--- src/rtl/column_scheduler_pkg.sv ---
// Shared types and constants for the Flippy Bit column scheduler.
package column_scheduler_pkg;

   // Game phases; the encoding is visible on the debug state output.
   typedef enum logic [1:0] {
      IDLE = 2'd0,
      RUN  = 2'd1,
      OVER = 2'd2
   } state_t;

   localparam int NUM_COLS = 3;
   localparam int YPOS_W   = 5;
   localparam int LETTER_W = 8;
   localparam int CNT_W    = 32;

   // One step of the 8-bit Galois byte generator (right shift, feedback mask 0xB8).
   function automatic logic [7:0] lfsr8_next(input logic [7:0] q);
      return {1'b0, q[7:1]} ^ (q[0] ? 8'hB8 : 8'h00);
   endfunction

endpackage

--- src/rtl/column_scheduler_lfsr.sv ---
// Free-running byte generator supplying the letters of newly spawned columns.
// A nonzero seed keeps the sequence away from the all-zero lock-up state.
module flippy_lfsr8
   import column_scheduler_pkg::*;
#(
   parameter logic [7:0] SEED = 8'hA5
) (
   input  logic       CLOCK_50,
   input  logic       reset,
   output logic [7:0] q
);

   // Advance every clock regardless of game phase.
   always_ff @(posedge CLOCK_50 or posedge reset) begin
      if (reset) begin
         q <= SEED;
      end else begin
         q <= lfsr8_next(q);
      end
   end

endmodule

--- src/rtl/column_scheduler.sv ---
// Flippy Bit column scheduler: spawns bytes into three falling columns, steps
// them down on a drop tick, resolves the player's fire against the lowest
// column, keeps the score and detects game over.
//
// Fire handshake: fire is a single-cycle strobe with guess valid in the same
// cycle; there is no backpressure. The result (hit or miss pulse, column
// clear, score) is visible on the registered outputs one cycle later.
module column_scheduler
   import column_scheduler_pkg::*;
#(
   parameter int         START_STEP = 25_000_000,
   parameter int         MIN_STEP   = 2_500_000,
   parameter int         SPEEDUP    = 2_500_000,
   parameter int         SPAWN_GAP  = 6,
   parameter int         ROWS       = 20,
   parameter logic [7:0] LFSR_SEED  = 8'hA5
) (
   input  logic        CLOCK_50,
   input  logic        reset,
   input  logic        fire,
   input  logic [7:0]  guess,
   output logic [2:0]  col_active,
   output logic [23:0] col_letter,
   output logic [14:0] col_ypos,
   output logic [7:0]  score,
   output logic        game_over,
   output logic        hit,
   output logic        miss,
   output logic [1:0]  dbg_state
);

   localparam int IDX_W = $clog2(NUM_COLS);

   state_t                                  state;
   logic [NUM_COLS-1:0]                     active;
   logic [NUM_COLS-1:0][LETTER_W-1:0]       letter;
   logic [NUM_COLS-1:0][YPOS_W-1:0]         ypos;
   logic [CNT_W-1:0]                        step_cnt;
   logic [CNT_W-1:0]                        period;
   logic [CNT_W-1:0]                        period_dec;
   logic [7:0]                              spawn_cnt;
   logic [7:0]                              lfsr_q;
   logic [7:0]                              score_inc;

   logic                                    in_run;
   logic                                    step;
   logic                                    spawn_due;
   logic                                    tgt_valid;
   logic [IDX_W-1:0]                        tgt_idx;
   logic                                    fire_hit;
   logic                                    fire_miss;
   logic                                    bottom;
   logic                                    free_ok;
   logic [IDX_W-1:0]                        free_idx;
   logic [NUM_COLS-1:0]                     nxt_active;
   logic [NUM_COLS-1:0][LETTER_W-1:0]       nxt_letter;
   logic [NUM_COLS-1:0][YPOS_W-1:0]         nxt_ypos;

   flippy_lfsr8 #(
      .SEED     (LFSR_SEED)
   ) u_lfsr (
      .CLOCK_50 (CLOCK_50),
      .reset    (reset),
      .q        (lfsr_q)
   );

   // Column state is held in registers; the outputs are straight views of them.
   assign col_active = active;
   assign col_letter = letter;
   assign col_ypos   = ypos;
   assign dbg_state  = state;

   assign in_run    = (state == RUN);
   assign step      = in_run && (step_cnt == '0);
   assign spawn_due = (spawn_cnt == 8'(SPAWN_GAP - 1));
   assign fire_hit  = in_run && fire && tgt_valid && (guess == letter[tgt_idx]);
   assign fire_miss = in_run && fire && tgt_valid && (guess != letter[tgt_idx]);
   assign score_inc = score + 8'd1;

   // Target is the lowest column on screen; equal heights go to the lowest index.
   always_comb begin
      tgt_valid = 1'b0;
      tgt_idx   = '0;
      for (int i = 0; i < NUM_COLS; i++) begin
         if (active[i] && (!tgt_valid || (ypos[i] > ypos[tgt_idx]))) begin
            tgt_valid = 1'b1;
            tgt_idx   = IDX_W'(i);
         end
      end
   end

   // Faster drop after a speedup, never below the floor period.
   always_comb begin
      if (period >= (CNT_W'(MIN_STEP) + CNT_W'(SPEEDUP))) begin
         period_dec = period - CNT_W'(SPEEDUP);
      end else begin
         period_dec = CNT_W'(MIN_STEP);
      end
   end

   // Next column contents: the hit is applied first, then the drop step and spawn
   // work on what is left, so a freed column may be refilled on the same edge.
   always_comb begin
      nxt_active = active;
      nxt_letter = letter;
      nxt_ypos   = ypos;
      bottom     = 1'b0;
      free_ok    = 1'b0;
      free_idx   = '0;
      if (fire_hit) begin
         nxt_active[tgt_idx] = 1'b0;
         nxt_letter[tgt_idx] = '0;
         nxt_ypos[tgt_idx]   = '0;
      end
      for (int i = 0; i < NUM_COLS; i++) begin
         if (nxt_active[i] && (ypos[i] == YPOS_W'(ROWS - 1))) begin
            bottom = 1'b1;
         end
      end
      for (int i = 0; i < NUM_COLS; i++) begin
         if (!nxt_active[i] && !free_ok) begin
            free_ok  = 1'b1;
            free_idx = IDX_W'(i);
         end
      end
      // A column on the bottom row ends the game, so nothing moves on that step.
      if (step && !bottom) begin
         for (int i = 0; i < NUM_COLS; i++) begin
            if (nxt_active[i]) begin
               nxt_ypos[i] = ypos[i] + YPOS_W'(1);
            end
         end
         if (spawn_due && free_ok) begin
            nxt_active[free_idx] = 1'b1;
            nxt_letter[free_idx] = lfsr_q;
            nxt_ypos[free_idx]   = '0;
         end
      end
   end

   // Game FSM with drop timer, spawn pacing, score and pulse outputs.
   always_ff @(posedge CLOCK_50 or posedge reset) begin
      if (reset) begin
         state     <= IDLE;
         active    <= '0;
         letter    <= '0;
         ypos      <= '0;
         score     <= '0;
         game_over <= 1'b0;
         hit       <= 1'b0;
         miss      <= 1'b0;
         step_cnt  <= '0;
         spawn_cnt <= '0;
         period    <= CNT_W'(START_STEP);
      end else begin
         hit  <= 1'b0;
         miss <= 1'b0;
         case (state)
            IDLE: begin
               if (fire) begin
                  state     <= RUN;
                  active    <= '0;
                  letter    <= '0;
                  ypos      <= '0;
                  score     <= '0;
                  period    <= CNT_W'(START_STEP);
                  // Full period before the first step, which also spawns.
                  step_cnt  <= CNT_W'(START_STEP - 1);
                  spawn_cnt <= 8'(SPAWN_GAP - 1);
               end
            end
            RUN: begin
               active <= nxt_active;
               letter <= nxt_letter;
               ypos   <= nxt_ypos;
               hit    <= fire_hit;
               miss   <= fire_miss;
               if (fire_hit && (score != 8'hFF)) begin
                  score <= score_inc;
                  if (score_inc[1:0] == 2'b00) begin
                     period <= period_dec;
                  end
               end
               // Reload uses the period in force now; a speedup from this
               // same edge applies from the following reload.
               if (step) begin
                  step_cnt  <= period - CNT_W'(1);
                  spawn_cnt <= spawn_due ? 8'd0 : spawn_cnt + 8'd1;
                  if (bottom) begin
                     state     <= OVER;
                     game_over <= 1'b1;
                  end
               end else begin
                  step_cnt <= step_cnt - CNT_W'(1);
               end
            end
            OVER: begin
               if (fire) begin
                  state     <= IDLE;
                  game_over <= 1'b0;
               end
            end
            default: begin
               state <= IDLE;
            end
         endcase
      end
   end

endmodule

--- config.mk ---
export PLATFORM = asap7
export DESIGN_NAME = column_scheduler
export DESIGN_NICKNAME = d
export VERILOG_FILES = /design/src/rtl/column_scheduler_pkg.sv /design/src/rtl/column_scheduler_lfsr.sv /design/src/rtl/column_scheduler.sv
export SDC_FILE = /design/constraint.sdc
export NUM_CORES = 1
export LEC_CHECK = 0
export BUFFER_PORTS_ARGS = -buffer_cell BUFx4_ASAP7_75t_R
export CORE_MARGIN = 0.75
export CORE_UTILIZATION = 55
export CORNER = BC
export CTS_CLUSTER_SIZE = 8
export DETAILED_ROUTE_END_ITERATION = 12
export PLACE_DENSITY = 0.75
export SETUP_SLACK_MARGIN = 40.0
export SLEW_MARGIN = 20
export SYNTH_ARGS = -nofsm -noshare
export SYNTH_HDL_FRONTEND = slang
export SYNTH_SLANG_ARGS = --single-unit
--- constraint.sdc ---
# times in ps, capacitances in fF
create_clock -name CLOCK_50 -period 500 [get_ports CLOCK_50]
set_input_delay 50 -clock CLOCK_50 [delete_from_list [all_inputs] [get_ports CLOCK_50]]
set_output_delay 50 -clock CLOCK_50 [all_outputs]
set_load 5 [all_outputs]
Word-level counts from Yosys, hierarchy flattened
Index checks and enable logic that the tools add are counted.

storage, ports and cells
  flip-flop bits (word level) = 135
  input port bits = 11
  output and inout port bits = 55
  logic and storage cells = 171

operators by class
  $add $sub $neg = 8
  magnitude comparators = 8
  equal/unequal tests = 15
  multiplexer cells = 78
  bitwise operators = 10
  reduce and logical (&&, ||, !) cells = 36

operators by type and width
  kind                    number
  $mux 32                 6
  $pmux 32 s2             2
  $mux 24                 4
  $mux 8                  9
  $sub 32x1->32 const B   2
  $mux 15                 4
  $pmux 24 s2             1
  $mux 5                  9
  $demux 8 s2             2
  $ge 32x23->1 const B    1
  $logic_not 32->1        1
  $pmux 8 s2              2
  $sub 32x22->32 const B  1
  $and 15x15->15          2
  $not 15->15             2
  $pmux 15 s2             1
  $and 24x24->24          1
  $bwmux 24               1
  $not 24->24             1
  $demux 5 s2             2
  $mux 1                  18
  $logic_and 1x1->1       17
  $add 8x1->8 const B     2
  $bmux 8 s2              1
  32 further kinds        63

Logic depth before layout (Yosys ltp)
Gate-level depths: netlist of the first run.

  word-level depth = 33
  gate-level depth with buffers = 23
  gate-level depth less buffers = 15

Modules after synthesis
From an unflattened synthesis of the first run, not the netlist that was laid out.

unflattened totals
  cell total of the unflattened synthesis = 951
  area total of the unflattened synthesis = 128.435 um2

by module, submodules not included
  module            instances  cells each  area each (um2)  seq. area each (um2)
  column_scheduler  1          930         124.440          46.248
  flippy_lfsr8      1          21          3.995            3.033

Least setup slack after synthesis of the first run
No wires, ideal clock.

  kind = reg2reg
  start point = register ypos (netlist bit col_ypos[7])
  end point = register period[7]
  library setup time = 14.6 ps
  arrival time = 470.7 ps
  required time = 485.4 ps
  slack = 14.7 ps
  cell stages (with the launch flop) = 21
  path buffers = 5
  clock period less this slack = 485.3 ps
  cell sequence = DFFASRHQNx1 INVx2 OA211x2 AO211x2 OAI21x1 AO211x2 AO221x1 AO221x1 BUFx6f BUFx3 AO21x1 AND4x1 NAND2x1 OR4x1 AO21x1 BUFx3 AO21x1 BUFx3 BUFx6f OAI21x1 OA21x2

between the ends
  longest elaborated chain between the ends = 17
  elaborated cells between the ends (all ways) = 21
  those cells by class = 2 x order compare; 2 x eq/ne; 8 x mux; 9 x reduce/logical

ends and longest elaborated chain
  element                         RTL line                 RTL
  from (decl)                     column_scheduler.sv:37   logic [NUM_COLS-1:0][YPOS_W-1:0] ypos;
  from (signal assigned)          column_scheduler.sv:175  ypos <= nxt_ypos;
  $gt 5x5->1                      column_scheduler.sv:85   if (active[i] && (!tgt_valid || (ypos[i] > ypos[tgt_idx]))) begin
  $logic_or 1x1->1                column_scheduler.sv:85
  $logic_and 1x1->1               column_scheduler.sv:85
  $mux 1                          column_scheduler.sv:85
  $bmux 5 s2                      column_scheduler.sv:85
  $mux 5 (not written as such)    column_scheduler.sv:85
  $gt 5x5->1                      column_scheduler.sv:85
  $logic_or 1x1->1                column_scheduler.sv:85
  $logic_and 1x1->1               column_scheduler.sv:85
  $mux 2                          column_scheduler.sv:85
  $bmux 8 s2                      column_scheduler.sv:76   assign fire_hit = in_run && fire && tgt_valid && (guess == letter[tgt_idx]);
  $mux 8 (not written as such)    column_scheduler.sv:76
  $eq 8x8->1                      column_scheduler.sv:76
  $logic_and 1x1->1 (*)           column_scheduler.sv:76
  $logic_and 1x1->1 (*)           column_scheduler.sv:178  if (fire_hit && (score != 8'hFF)) begin
  $ne 2x1->1 (no line) (*)        -
  $reduce_and 4->1 (no line) (*)  -
  to (signal assigned)            column_scheduler.sv:154  period <= CNT_W'(START_STEP);
  to (signal assigned)            column_scheduler.sv:166  period <= CNT_W'(START_STEP);
  to (signal assigned)            column_scheduler.sv:181  period <= period_dec;
  to (decl)                       column_scheduler.sv:39   logic [CNT_W-1:0] period;

Every way passes the cells marked *; elsewhere a longest branch is shown, timed or not. The select of a mux whose other input is x is not followed.
A chain may end at the register's enable or synchronous reset.

Final worst setup path of the first run
  start point = register ypos (netlist bit col_ypos[6])
  end point = register ypos (netlist bit col_ypos[1])

between the ends
  longest elaborated chain between the ends = 32
  elaborated cells between the ends (all ways) = 63
  those cells by class = 6 x order compare; 2 x eq/ne; 29 x mux; 6 x bitwise; 20 x reduce/logical

ends and longest elaborated chain
  element                                  RTL line                 RTL
  $gt 5x5->1                               column_scheduler.sv:85
  $logic_or 1x1->1                         column_scheduler.sv:85
  $logic_and 1x1->1                        column_scheduler.sv:85
  $mux 1                                   column_scheduler.sv:85
  $bmux 5 s2                               column_scheduler.sv:85
  $mux 5 (not written as such)             column_scheduler.sv:85
  $gt 5x5->1                               column_scheduler.sv:85
  $logic_or 1x1->1                         column_scheduler.sv:85
  (+16 left out)                           -
  $logic_and 1x1->1 (not written as such)  column_scheduler.sv:136  nxt_ypos[free_idx] = '0;
  $mux 5 (not written as such)             column_scheduler.sv:136
  $demux 5 s2                              column_scheduler.sv:136
  $not 15->15 (no line)                    -
  $and 15x15->15 (no line)                 -
  $mux 15                                  column_scheduler.sv:133  if (spawn_due && free_ok) begin
  $mux 15 (*)                              column_scheduler.sv:127  if (step && !bottom) begin
  $pmux 15 s2 (*)                          column_scheduler.sv:158  case (state)

Marks and branches as above.

==> metrics.txt, run 1 <==
# TYPE chip_impl_metric gauge
chip_impl_metric{name="detailroute.wirelength.m3",unit="mm"} 1.61
chip_impl_info{name="cts.root.buffer_cell",value="BUFx4"} 1
chip_impl_metric{name="drt-vias-per-instance",unit=""} 7.97
chip_impl_metric{name="worstSkewPairLatency",unit="ps"} 64
chip_impl_metric{name="syn-instance-count",unit=""} 963
chip_impl_metric{name="wl_m4",unit="um"} 298
chip_impl_metric{name="floorplan.initialDensity",unit=""} 0.564
chip_impl_metric{name="port_buffers",unit=""} 65
chip_impl_metric{name="ys_types",unit=""} 44
chip_impl_metric{name="irDropWorstVdd",unit="uV"} 3050
chip_impl_metric{name="p_leak",unit="nW"} 91.7
chip_impl_metric{name="via_count_of_the_first_global_routing_pass",unit=""} 9167
chip_impl_metric{name="seq_area_frac_synth",unit=""} 0.376
chip_impl_info{name="grt_setup_unrepaired",value="false"} 1
chip_impl_info{name="tritoncts_clock_tree",value="done"} 1
chip_impl_info{name="flip_flop_cell_with_the_highest_count_after_synthesis",value="DFFASRHQNx1"} 1
chip_impl_metric{name="gp_routability_congestion",unit=""} 0.626
chip_impl_metric{name="drt.antenna.violating_nets",unit=""} 0
chip_impl_metric{name="finalHoldViolCount",unit=""} 0
chip_impl_info{name="min_path_type",value="in2async"} 1
chip_impl_metric{name="grt_start_max_net_pins",unit=""} 64
chip_impl_metric{name="layout-drive-gt1-share",unit=""} 0.319
chip_impl_info{name="worstSetupPathType",value="reg2reg"} 1
chip_impl_metric{name="timing.critical_path.arrival",unit="ps"} 499
chip_impl_metric{name="ys_warn_count",unit=""} 1
chip_impl_metric{name="ioPinCount",unit=""} 66
chip_impl_info{name="critical_path.startpoint_type",value="flip-flop"} 1
chip_impl_metric{name="chipHeight",unit="um"} 16.9
chip_impl_metric{name="vias",unit=""} 10500
chip_impl_metric{name="critPathRequiredTime",unit="ps"} 546
chip_impl_metric{name="dp.final_hpwl",unit="mm"} 2.13
chip_impl_metric{name="fmax",unit="MHz"} 2210
chip_impl_metric{name="initialDrtViolationCount",unit=""} 250
chip_impl_metric{name="fin_tns_setup",unit="ps"} 0
chip_impl_metric{name="cts_inserted_buffers",unit=""} 17
chip_impl_metric{name="finish.instance_area",unit="um^2"} 154
chip_impl_metric{name="worst_slew_margin_rel",unit=""} 0.456
chip_impl_metric{name="cts-htree-levels",unit=""} 4
chip_impl_metric{name="placed_cell_area",unit="um^2"} 145
chip_impl_metric{name="yosys_register_bits",unit=""} 130
chip_impl_metric{name="areaGrowthSynthToFinish",unit="%"} 17.4
chip_impl_metric{name="cts_num_sinks",unit=""} 130
chip_impl_metric{name="worst_pin_slew",unit="ps"} 174
chip_impl_metric{name="core",unit="um^2"} 233
chip_impl_metric{name="pwr_density_cell",unit="nW/um^2"} 7490
chip_impl_metric{name="antenna-diode-count",unit=""} 0
chip_impl_metric{name="floorplan.rows",unit=""} 56
chip_impl_metric{name="synth.avg_cell_area",unit="um^2"} 0.136
chip_impl_metric{name="synth_area",unit="um^2"} 131
chip_impl_metric{name="cell_count_after_placement",unit=""} 1243
chip_impl_metric{name="fp.dieArea",unit="um^2"} 287
chip_impl_metric{name="filler_cell_count",unit=""} 1258
chip_impl_info{name="outcome",value="finished clean"} 1
chip_impl_metric{name="stdcell_count",unit=""} 1316
chip_impl_metric{name="leftover_overflow_at_the_end_of_global_routing",unit=""} 0
chip_impl_metric{name="worst-path-max-fanout",unit=""} 10
chip_impl_metric{name="hold_buffers",unit=""} 0
chip_impl_metric{name="detail_route.first_pass.iterations",unit=""} 4
chip_impl_metric{name="post_drt_wl_per_cell",unit="um"} 2.29
chip_impl_metric{name="finalMaxSlewViolations",unit=""} 0
chip_impl_metric{name="grt_use_total",unit=""} 0.126
chip_impl_metric{name="grt_pass1_wl",unit="mm"} 4.66
chip_impl_metric{name="async_set_reset_flop_share_out_of_synthesis",unit=""} 1.00
chip_impl_metric{name="drv.max_cap_violation_count",unit=""} 0
chip_impl_metric{name="m2Wirelength",unit="mm"} 1.04
chip_impl_metric{name="cts.clk_slew.worst_paths",unit="ps"} 12
chip_impl_metric{name="cts_max_path_buffers",unit=""} 2
chip_impl_metric{name="drt_drc_violations_left",unit=""} 0
chip_impl_metric{name="setup_viol",unit=""} 0
chip_impl_info{name="critical_path.endpoint_type",value="flip-flop"} 1
chip_impl_metric{name="route.final.wire_length",unit="mm"} 3.01
chip_impl_metric{name="num-nets-final",unit=""} 1202
chip_impl_metric{name="timing.clock.skew",unit="ps"} 4.43
chip_impl_metric{name="timing.final.crit_period",unit="ps"} 453
chip_impl_metric{name="fin_util",unit=""} 0.662
chip_impl_metric{name="die_width",unit="um"} 16.9
chip_impl_metric{name="post-route-period-util",unit=""} 0.905
## synthesized netlist by cell type (4+ instances only)
cell           n  share of area
NOR2x1        37          0.025
INVx2          7         0.0031
AND3x1        36          0.024
AND5x1         5         0.0044
BUFx6f         8         0.0089
INVx1         86          0.029
NAND3x1        5         0.0061
OR3x1         40          0.027
BUFx2         45          0.025
NAND2x1       53          0.035
AND4x1        36          0.028
XNOR2x2        8         0.0098
AND2x2        47          0.031
XOR2x2        11          0.013
OA211x2       24          0.021
AO22x1         4         0.0040
AO211x2        5         0.0089
AO32x1        25          0.022
AOI21x1       29          0.026
AOI211x1       5         0.0067
OA21x2        62          0.048
AO21x1        92          0.061
BUFx3          6         0.0040
OAI21x1       46          0.041
OR2x2         25          0.017
OAI22x1       40          0.044
OR4x1         10         0.0078
AOI22x1       13          0.014
DFFASRHQNx1  130           0.38
## registers in the layout (all words and copies together), names as in the netlist
| name | flops |
|---|---|
| col_active | 3 |
| col_letter | 24 |
| col_ypos | 15 |
| dbg_state | 2 |
| game_over | 1 |
| hit | 1 |
| miss | 1 |
| period | 27 |
| score | 8 |
| spawn_cnt | 8 |
| step_cnt | 32 |
| u_lfsr.q | 8 |
## final timing paths
path / end / from / depth (start not counted) / slack (ps)
max in group asynchronous: period[6] / reset / 3 / 371
hold reg to reg: step_cnt[3] / step_cnt[3] / 1 / 39
setup reg to reg: col_ypos[1] / col_ypos[6] / 19 / 47
hold / removal: period[28] / reset / 2 / 20
min in group CLOCK_50: dbg_state[0] / fire / 3 / 29
setup / recovery: col_ypos[1] / col_ypos[6] / 19 / 47
## power by group
group	switching (W)	internal, W	leakage (nW)
logic	0.000168	0.000151	73.0
clock network	0.000177	0.000246	4.64
registers	0.0000739	0.000339	14.0
## area by class of cell
type	instances	area, um^2	area share
Inverter	95	4.36	0.0283
Clock buffer	22	4.24	0.0275
Sequential cell	130	49.3	0.320
Timing Repair Buffer	139	13.5	0.0879
Multi-Input combinational cell	678	72.8	0.472
Clock inverter	10	0.889	0.00577
Tap cell	112	3.27	0.0212
Tie cell	130	5.69	0.0369
## logic make-up (layout without fill, tap and decap cells)
kind of cell,count (synthesis),after routing,share of synthesized area
buffers and inverters,156,266,0.0738
and+or+nand+nor,302,303,0.215
adders and majority gates,1,1,0.00100
DFF,130,130,0.376
AOI/OAI and AO/OA,354,355,0.311
xor gates and xnor gates,19,19,0.0232
other,1,130,0.000333
## layer usage
metal / vias up / GRT usage / share of wire
M4: 78 / 0.0251 / 0.099
M1: 3787 / - / -
M2: 5915 / 0.296 / 0.35
M6: 0 / 0 / 0
M7: - / 0 / 0
M5: 2 / 0.0252 / 0.021
M3: 711 / 0.270 / 0.53
## placed cells by master, fill, tap and decap left out, types with 4 or more instances in the layout
cell type      n
INVx1         85
AOI211x1       5
AO32x1        25
AO21x1        90
OR3x1         40
DFFASRHQNx1  130
TIEHIx1      130
OAI22x1       40
INVx4          6
OA21x2        62
BUFx4         66
BUFx6f         7
NOR2x1        37
AOI21x1       29
INVx3          4
AND4x1        35
OAI21x1       46
BUFx8          5
OA211x2       24
INVx2          7
AO211x2        6
XOR2x2        11
AND2x2        46
NAND3x1        5
NAND2x1       52
XNOR2x2        8
OR4x1          7
AOI22x1       13
BUFx3         66
AND3x1        34
AND5x1         5
BUFx10        16
OR2x2         25
## per-stage QoR
stage / power [W] / hold WS, ps / setup slack [ps]
6_report: 0.00115 / 20.5 / 47.3
5_1_grt: 0.00119 / 21.9 / 40.0
4_1_cts: 0.00114 / 23.4 / 44.5
3_5_place_dp: 0.000715 / 38.2 / 2.72
3_3_place_gp: 0.000712 / 37.8 / 10.8
2_1_floorplan: 0.000673 / 36.8 / 21.8
## timing repair
action	4_1_cts	5_1_grt
pin swaps	8	12
cloned	2	2
endpoints found under the hold margin	0	0
gates resized for setup	6	10
setup buffers	15	22
setup endpoints to repair	63	47
## critical path: stages (launching register included)
cell	delay (ps)
DFFASRHQNx1	57
INVx4	10
AO22x2	18
AND4x2	30
OAI21x1	10
BUFx3	20
BUFx3	14
AOI21x1	11
AOI221x1	13
AO221x2	39
BUFx4f	21
OAI21x1	7
AND4x2	31
AND2x4	22
AO21x2	21
OAI22x1	21
BUFx3	25
OR3x1	21
OA211x2	28
OAI22x1	11
(Power assumes the default switching activity.)
==> run 2: changes to the inputs <==
--- a/config.mk
+++ b/config.mk
@@ -5,12 +5,14 @@
 export SDC_FILE = /design/constraint.sdc
 export NUM_CORES = 1
 export LEC_CHECK = 0
+export ABC_AREA = 1
 export BUFFER_PORTS_ARGS = -buffer_cell BUFx4_ASAP7_75t_R
 export CORE_MARGIN = 0.75
 export CORE_UTILIZATION = 55
 export CORNER = BC
 export CTS_CLUSTER_SIZE = 8
 export DETAILED_ROUTE_END_ITERATION = 12
+export HOLD_SLACK_MARGIN = 6.0
 export PLACE_DENSITY = 0.75
 export SETUP_SLACK_MARGIN = 40.0
 export SLEW_MARGIN = 20
==> constraint.sdc (replaced) <==
# times in ps, capacitances in fF
create_clock -name CLOCK_50 -period 569 [get_ports CLOCK_50]
set_input_delay 56.9 -clock CLOCK_50 [delete_from_list [all_inputs] [get_ports CLOCK_50]]
set_output_delay 56.9 -clock CLOCK_50 [all_outputs]
set_load 5 [all_outputs]
==> metrics.txt, run 2 <==
# TYPE chip_impl_metric gauge
chip_impl_metric{name="place_worst_setup_slack",unit="ps"} -1.37
chip_impl_metric{name="p_leak",unit="nW"} 105
chip_impl_info{name="min_path_type",value="in2async"} 1
chip_impl_metric{name="pwr_density_cell",unit="nW/um^2"} 5120
chip_impl_metric{name="finalMaxSlewViolations",unit=""} 0
chip_impl_metric{name="seq_power_share",unit=""} 0.337
chip_impl_info{name="worst_path_max_delay_cell",value="DFFASRHQNx1"} 1
chip_impl_metric{name="post_drt_wl_per_cell",unit="um"} 2.12
chip_impl_metric{name="floorplan.rows",unit=""} 60
chip_impl_metric{name="seq_area_frac_synth",unit=""} 0.330
chip_impl_metric{name="grt_use_total",unit=""} 0.125
chip_impl_metric{name="critPathRequiredTime",unit="ps"} 617
chip_impl_metric{name="fp.dieArea",unit="um^2"} 323
chip_impl_metric{name="die_width",unit="um"} 18.0
chip_impl_metric{name="layout-drive-gt1-share",unit=""} 0.255
chip_impl_metric{name="grt_pass1_wl",unit="mm"} 5.17
chip_impl_info{name="r2r-end",value="col_letter[1]"} 1
chip_impl_metric{name="gp_routability_congestion",unit=""} 0.599
chip_impl_metric{name="synthXorXnorAreaFrac",unit=""} 0.0591
chip_impl_metric{name="power_frac_clock",unit=""} 0.412
chip_impl_metric{name="ioPinCount",unit=""} 66
chip_impl_metric{name="initialDrtViolationCount",unit=""} 225
chip_impl_metric{name="cts_num_sinks",unit=""} 130
chip_impl_metric{name="post-route-period-util",unit=""} 0.907
chip_impl_info{name="critical_path.startpoint_type",value="flip-flop"} 1
chip_impl_metric{name="finish.instance_area",unit="um^2"} 174
chip_impl_info{name="cts.root.buffer_cell",value="BUFx4"} 1
chip_impl_metric{name="ys_warn_count",unit=""} 1
chip_impl_metric{name="synth.avg_cell_area",unit="um^2"} 0.127
chip_impl_info{name="outcome",value="finished clean"} 1
chip_impl_metric{name="finalHoldViolCount",unit=""} 0
chip_impl_metric{name="r2r_slack",unit="ps"} 53
chip_impl_info{name="grt_setup_unrepaired",value="true"} 1
chip_impl_info{name="worstSetupPathType",value="reg2reg"} 1
chip_impl_metric{name="setup_viol",unit=""} 0
chip_impl_metric{name="critical_path.max_stage_delay",unit="ps"} 57
chip_impl_metric{name="fin_tns_setup",unit="ps"} 0
chip_impl_metric{name="core",unit="um^2"} 267
chip_impl_info{name="mostFrequentLayoutCell",value="NAND2x1"} 1
chip_impl_metric{name="timing.clock.skew",unit="ps"} 4.60
chip_impl_metric{name="drt_drc_violations_left",unit=""} 0
chip_impl_metric{name="ys_types",unit=""} 40
chip_impl_metric{name="worst-path-max-fanout",unit=""} 9
chip_impl_metric{name="netlist.area_leader.share",unit=""} 0.330
chip_impl_metric{name="largest_register_ffs",unit=""} 32
chip_impl_info{name="max_flop_register",value="step_cnt"} 1
chip_impl_metric{name="grt_start_max_net_pins",unit=""} 75
chip_impl_metric{name="vias",unit=""} 11100
chip_impl_info{name="synthDominantAreaCellType",value="DFFASRHQNx1"} 1
chip_impl_metric{name="areaGrowthSynthToFinish",unit="%"} 16.3
chip_impl_metric{name="worstSkewPairLatency",unit="ps"} 63
chip_impl_metric{name="internal-power",unit="W"} 0.000583
chip_impl_info{name="mostFrequentLayoutCells",value="147 x NAND2x1, 142 x INVx1, 130 x DFFASRHQNx1, 130 x TIEHIx1, 116 x NOR2x1"} 1
chip_impl_metric{name="reg2regPathDepth",unit=""} 29
chip_impl_metric{name="hold_buffers",unit=""} 0
chip_impl_metric{name="detail_route.first_pass.iterations",unit=""} 4
chip_impl_info{name="flip_flop_cell_with_the_highest_count_after_synthesis",value="DFFASRHQNx1"} 1
chip_impl_metric{name="hold-worst-slack",unit="ps"} 24.7
chip_impl_metric{name="drv.max_cap_violation_count",unit=""} 0
chip_impl_metric{name="syn-instance-count",unit=""} 1179
chip_impl_metric{name="synth_fa_ha_area_frac",unit=""} 0
chip_impl_metric{name="synth_area",unit="um^2"} 149
chip_impl_info{name="synthMostInstantiatedCell",value="NAND2x1"} 1
chip_impl_metric{name="timing.final.crit_period",unit="ps"} 516
chip_impl_metric{name="drt.antenna.violating_nets",unit=""} 0
chip_impl_metric{name="yosys_register_bits",unit=""} 130
chip_impl_metric{name="filler_cell_count",unit=""} 1400
chip_impl_metric{name="chipHeight",unit="um"} 18.0
chip_impl_metric{name="switching_share",unit=""} 0.344
chip_impl_metric{name="route.final.wire_length",unit="mm"} 3.28
chip_impl_metric{name="worst_pin_slew",unit="ps"} 197
chip_impl_metric{name="port_buffers",unit=""} 65
chip_impl_metric{name="p_switching",unit="W"} 0.000307
chip_impl_metric{name="num-nets-final",unit=""} 1421
chip_impl_metric{name="cts-htree-levels",unit=""} 4
chip_impl_metric{name="postLayoutSetupSlackWorst",unit="ps"} 53.1
chip_impl_metric{name="via_count_of_the_first_global_routing_pass",unit=""} 10300
chip_impl_info{name="synth_comb_area_leader",value="simple AND/OR/NAND/NOR gates"} 1
chip_impl_metric{name="synth_compound_gate_area_share",unit=""} 0.251
chip_impl_metric{name="antenna-diode-count",unit=""} 0
chip_impl_metric{name="irDropWorstVdd",unit="uV"} 2630
chip_impl_info{name="cell_family_contributing_the_most_delay_on_the_critical_path",value="simple AND/OR/NAND/NOR gates"} 1
chip_impl_metric{name="timing.critical_path.arrival",unit="ps"} 564
chip_impl_metric{name="worst_slew_margin_rel",unit=""} 0.384
chip_impl_metric{name="cts.clk_slew.worst_paths",unit="ps"} 13
chip_impl_info{name="critical_path.endpoint_type",value="flip-flop"} 1
chip_impl_info{name="worst_r2r_startpoint",value="col_ypos[9]"} 1
chip_impl_info{name="tritoncts_clock_tree",value="done"} 1
chip_impl_metric{name="leftover_overflow_at_the_end_of_global_routing",unit=""} 0
chip_impl_metric{name="cts_inserted_buffers",unit=""} 17
chip_impl_metric{name="placed_cell_area",unit="um^2"} 164
chip_impl_metric{name="async_set_reset_flop_share_out_of_synthesis",unit=""} 1.00
chip_impl_metric{name="floorplan.initialDensity",unit=""} 0.560
chip_impl_metric{name="dp.final_hpwl",unit="mm"} 2.40
chip_impl_metric{name="synthSimpleGateAreaFrac",unit=""} 0.281
chip_impl_metric{name="fmax",unit="MHz"} 1940
chip_impl_info{name="post_synth_main_area_contributors",value="DFFASRHQNx1 33%, NAND2x1 9.0%, OAI21x1 7.6%, NOR2x1 7.1%, AOI21x1 5.9%"} 1
chip_impl_metric{name="comb_power_share",unit=""} 0.250
chip_impl_metric{name="worstPathBufferInverterCount",unit=""} 4
chip_impl_metric{name="cts_max_path_buffers",unit=""} 2
chip_impl_info{name="netlist_top_cells_count",value="154 x NAND2x1, 146 x INVx1, 130 x DFFASRHQNx1, 122 x NOR2x1, 98 x OAI21x1"} 1
chip_impl_metric{name="drt-vias-per-instance",unit=""} 7.20
run 2: changes by cell type in the layout (fill, tap and decap cells not counted), sizes merged, moves of 16 or more:
| cell | before | now |
|---|---|---|
| XOR2 | 11 | 43 |
| INV | 105 | 168 |
| OAI21 | 46 | 98 |
| OA211 | 24 | 5 |
| NAND2 | 53 | 159 |
| AO32 | 25 | 6 |
| NOR3 | 3 | 19 |
| OA21 | 62 | 42 |
| AOI21 | 29 | 75 |
| OR3 | 40 | 2 |
| OAI22 | 40 | 10 |
| NOR2 | 37 | 129 |
| AND4 | 37 | 19 |
| OR2 | 25 | 9 |
run 2: how the worst max path moves through the flow:
stage	startpoint	to	slack, ps	cells past startpoint
2_1_floorplan	col_ypos[5]	col_ypos[1]	22	28
4_1_cts	col_ypos[9]	col_letter[20]	40	29
3_3_place_gp	col_ypos[7]	col_active[0]	8	29
3_5_place_dp	col_ypos[7]	col_ypos[10]	-1	27
6_report	col_ypos[9]	col_letter[1]	53	29
5_1_grt	col_ypos[9]	col_letter[11]	38	30
run 2: area by class of cell:
type                            count  area, um^2  share of cell area
Clock buffer                       21        4.08              0.0235
Clock inverter                     10       0.889             0.00512
Inverter                          158        7.26              0.0418
Multi-Input combinational cell    838        89.4               0.514
Sequential cell                   130        49.3               0.284
Tap cell                          120        3.50              0.0201
Tie cell                          130        5.69              0.0327
Timing Repair Buffer              135        13.7              0.0788
run 2: logic make-up after synthesis:
kind of cell           after synthesis
flip-flops                         130
buffers and inverters              211
other                                1
XOR/XNOR                            55
AND/OR/NAND/NOR                    440
AO/OA/AOI/OAI                      342
run 2: repair_timing:
action / CTS / global route
endpoints found under the setup margin: 71 / 69
resized for setup: 5 / 18
setup buffers: 21 / 17
gates cloned: 1 / 0
pin swaps: 8 / 15
run 2: power by group through the flow:
| stage | Clock (W) | Combinational, W | Sequential, W |
|---|---|---|---|
| CTS | 0.000368 | 0.000221 | 0.000300 |
| global placement | 0 | 0.000214 | 0.000305 |
| global route | 0.000379 | 0.000232 | 0.000302 |
| floorplan | 0 | 0.000198 | 0.000298 |
| detailed placement | 0 | 0.000216 | 0.000305 |
| finish | 0.000367 | 0.000223 | 0.000300 |
run 2: metal layers:
layer,routed length (um),global-route usage,vias up
M3,1800,0.281,628
M4,273,0.0229,97
M7,0,0,-
M1,-,-,4199
M6,0,0,0
M2,1130,0.271,6180
M5,76,0.0290,0
run 2: metrics by stage:
stage,std cells,util,total power (W)
4_1_cts,1525,0.643,0.000889
2_1_floorplan,1308,-,0.000496
6_report,1542,0.651,0.000890
5_1_grt,1542,0.651,0.000913
3_3_place_gp,1472,0.615,0.000519
3_5_place_dp,1472,0.615,0.000521
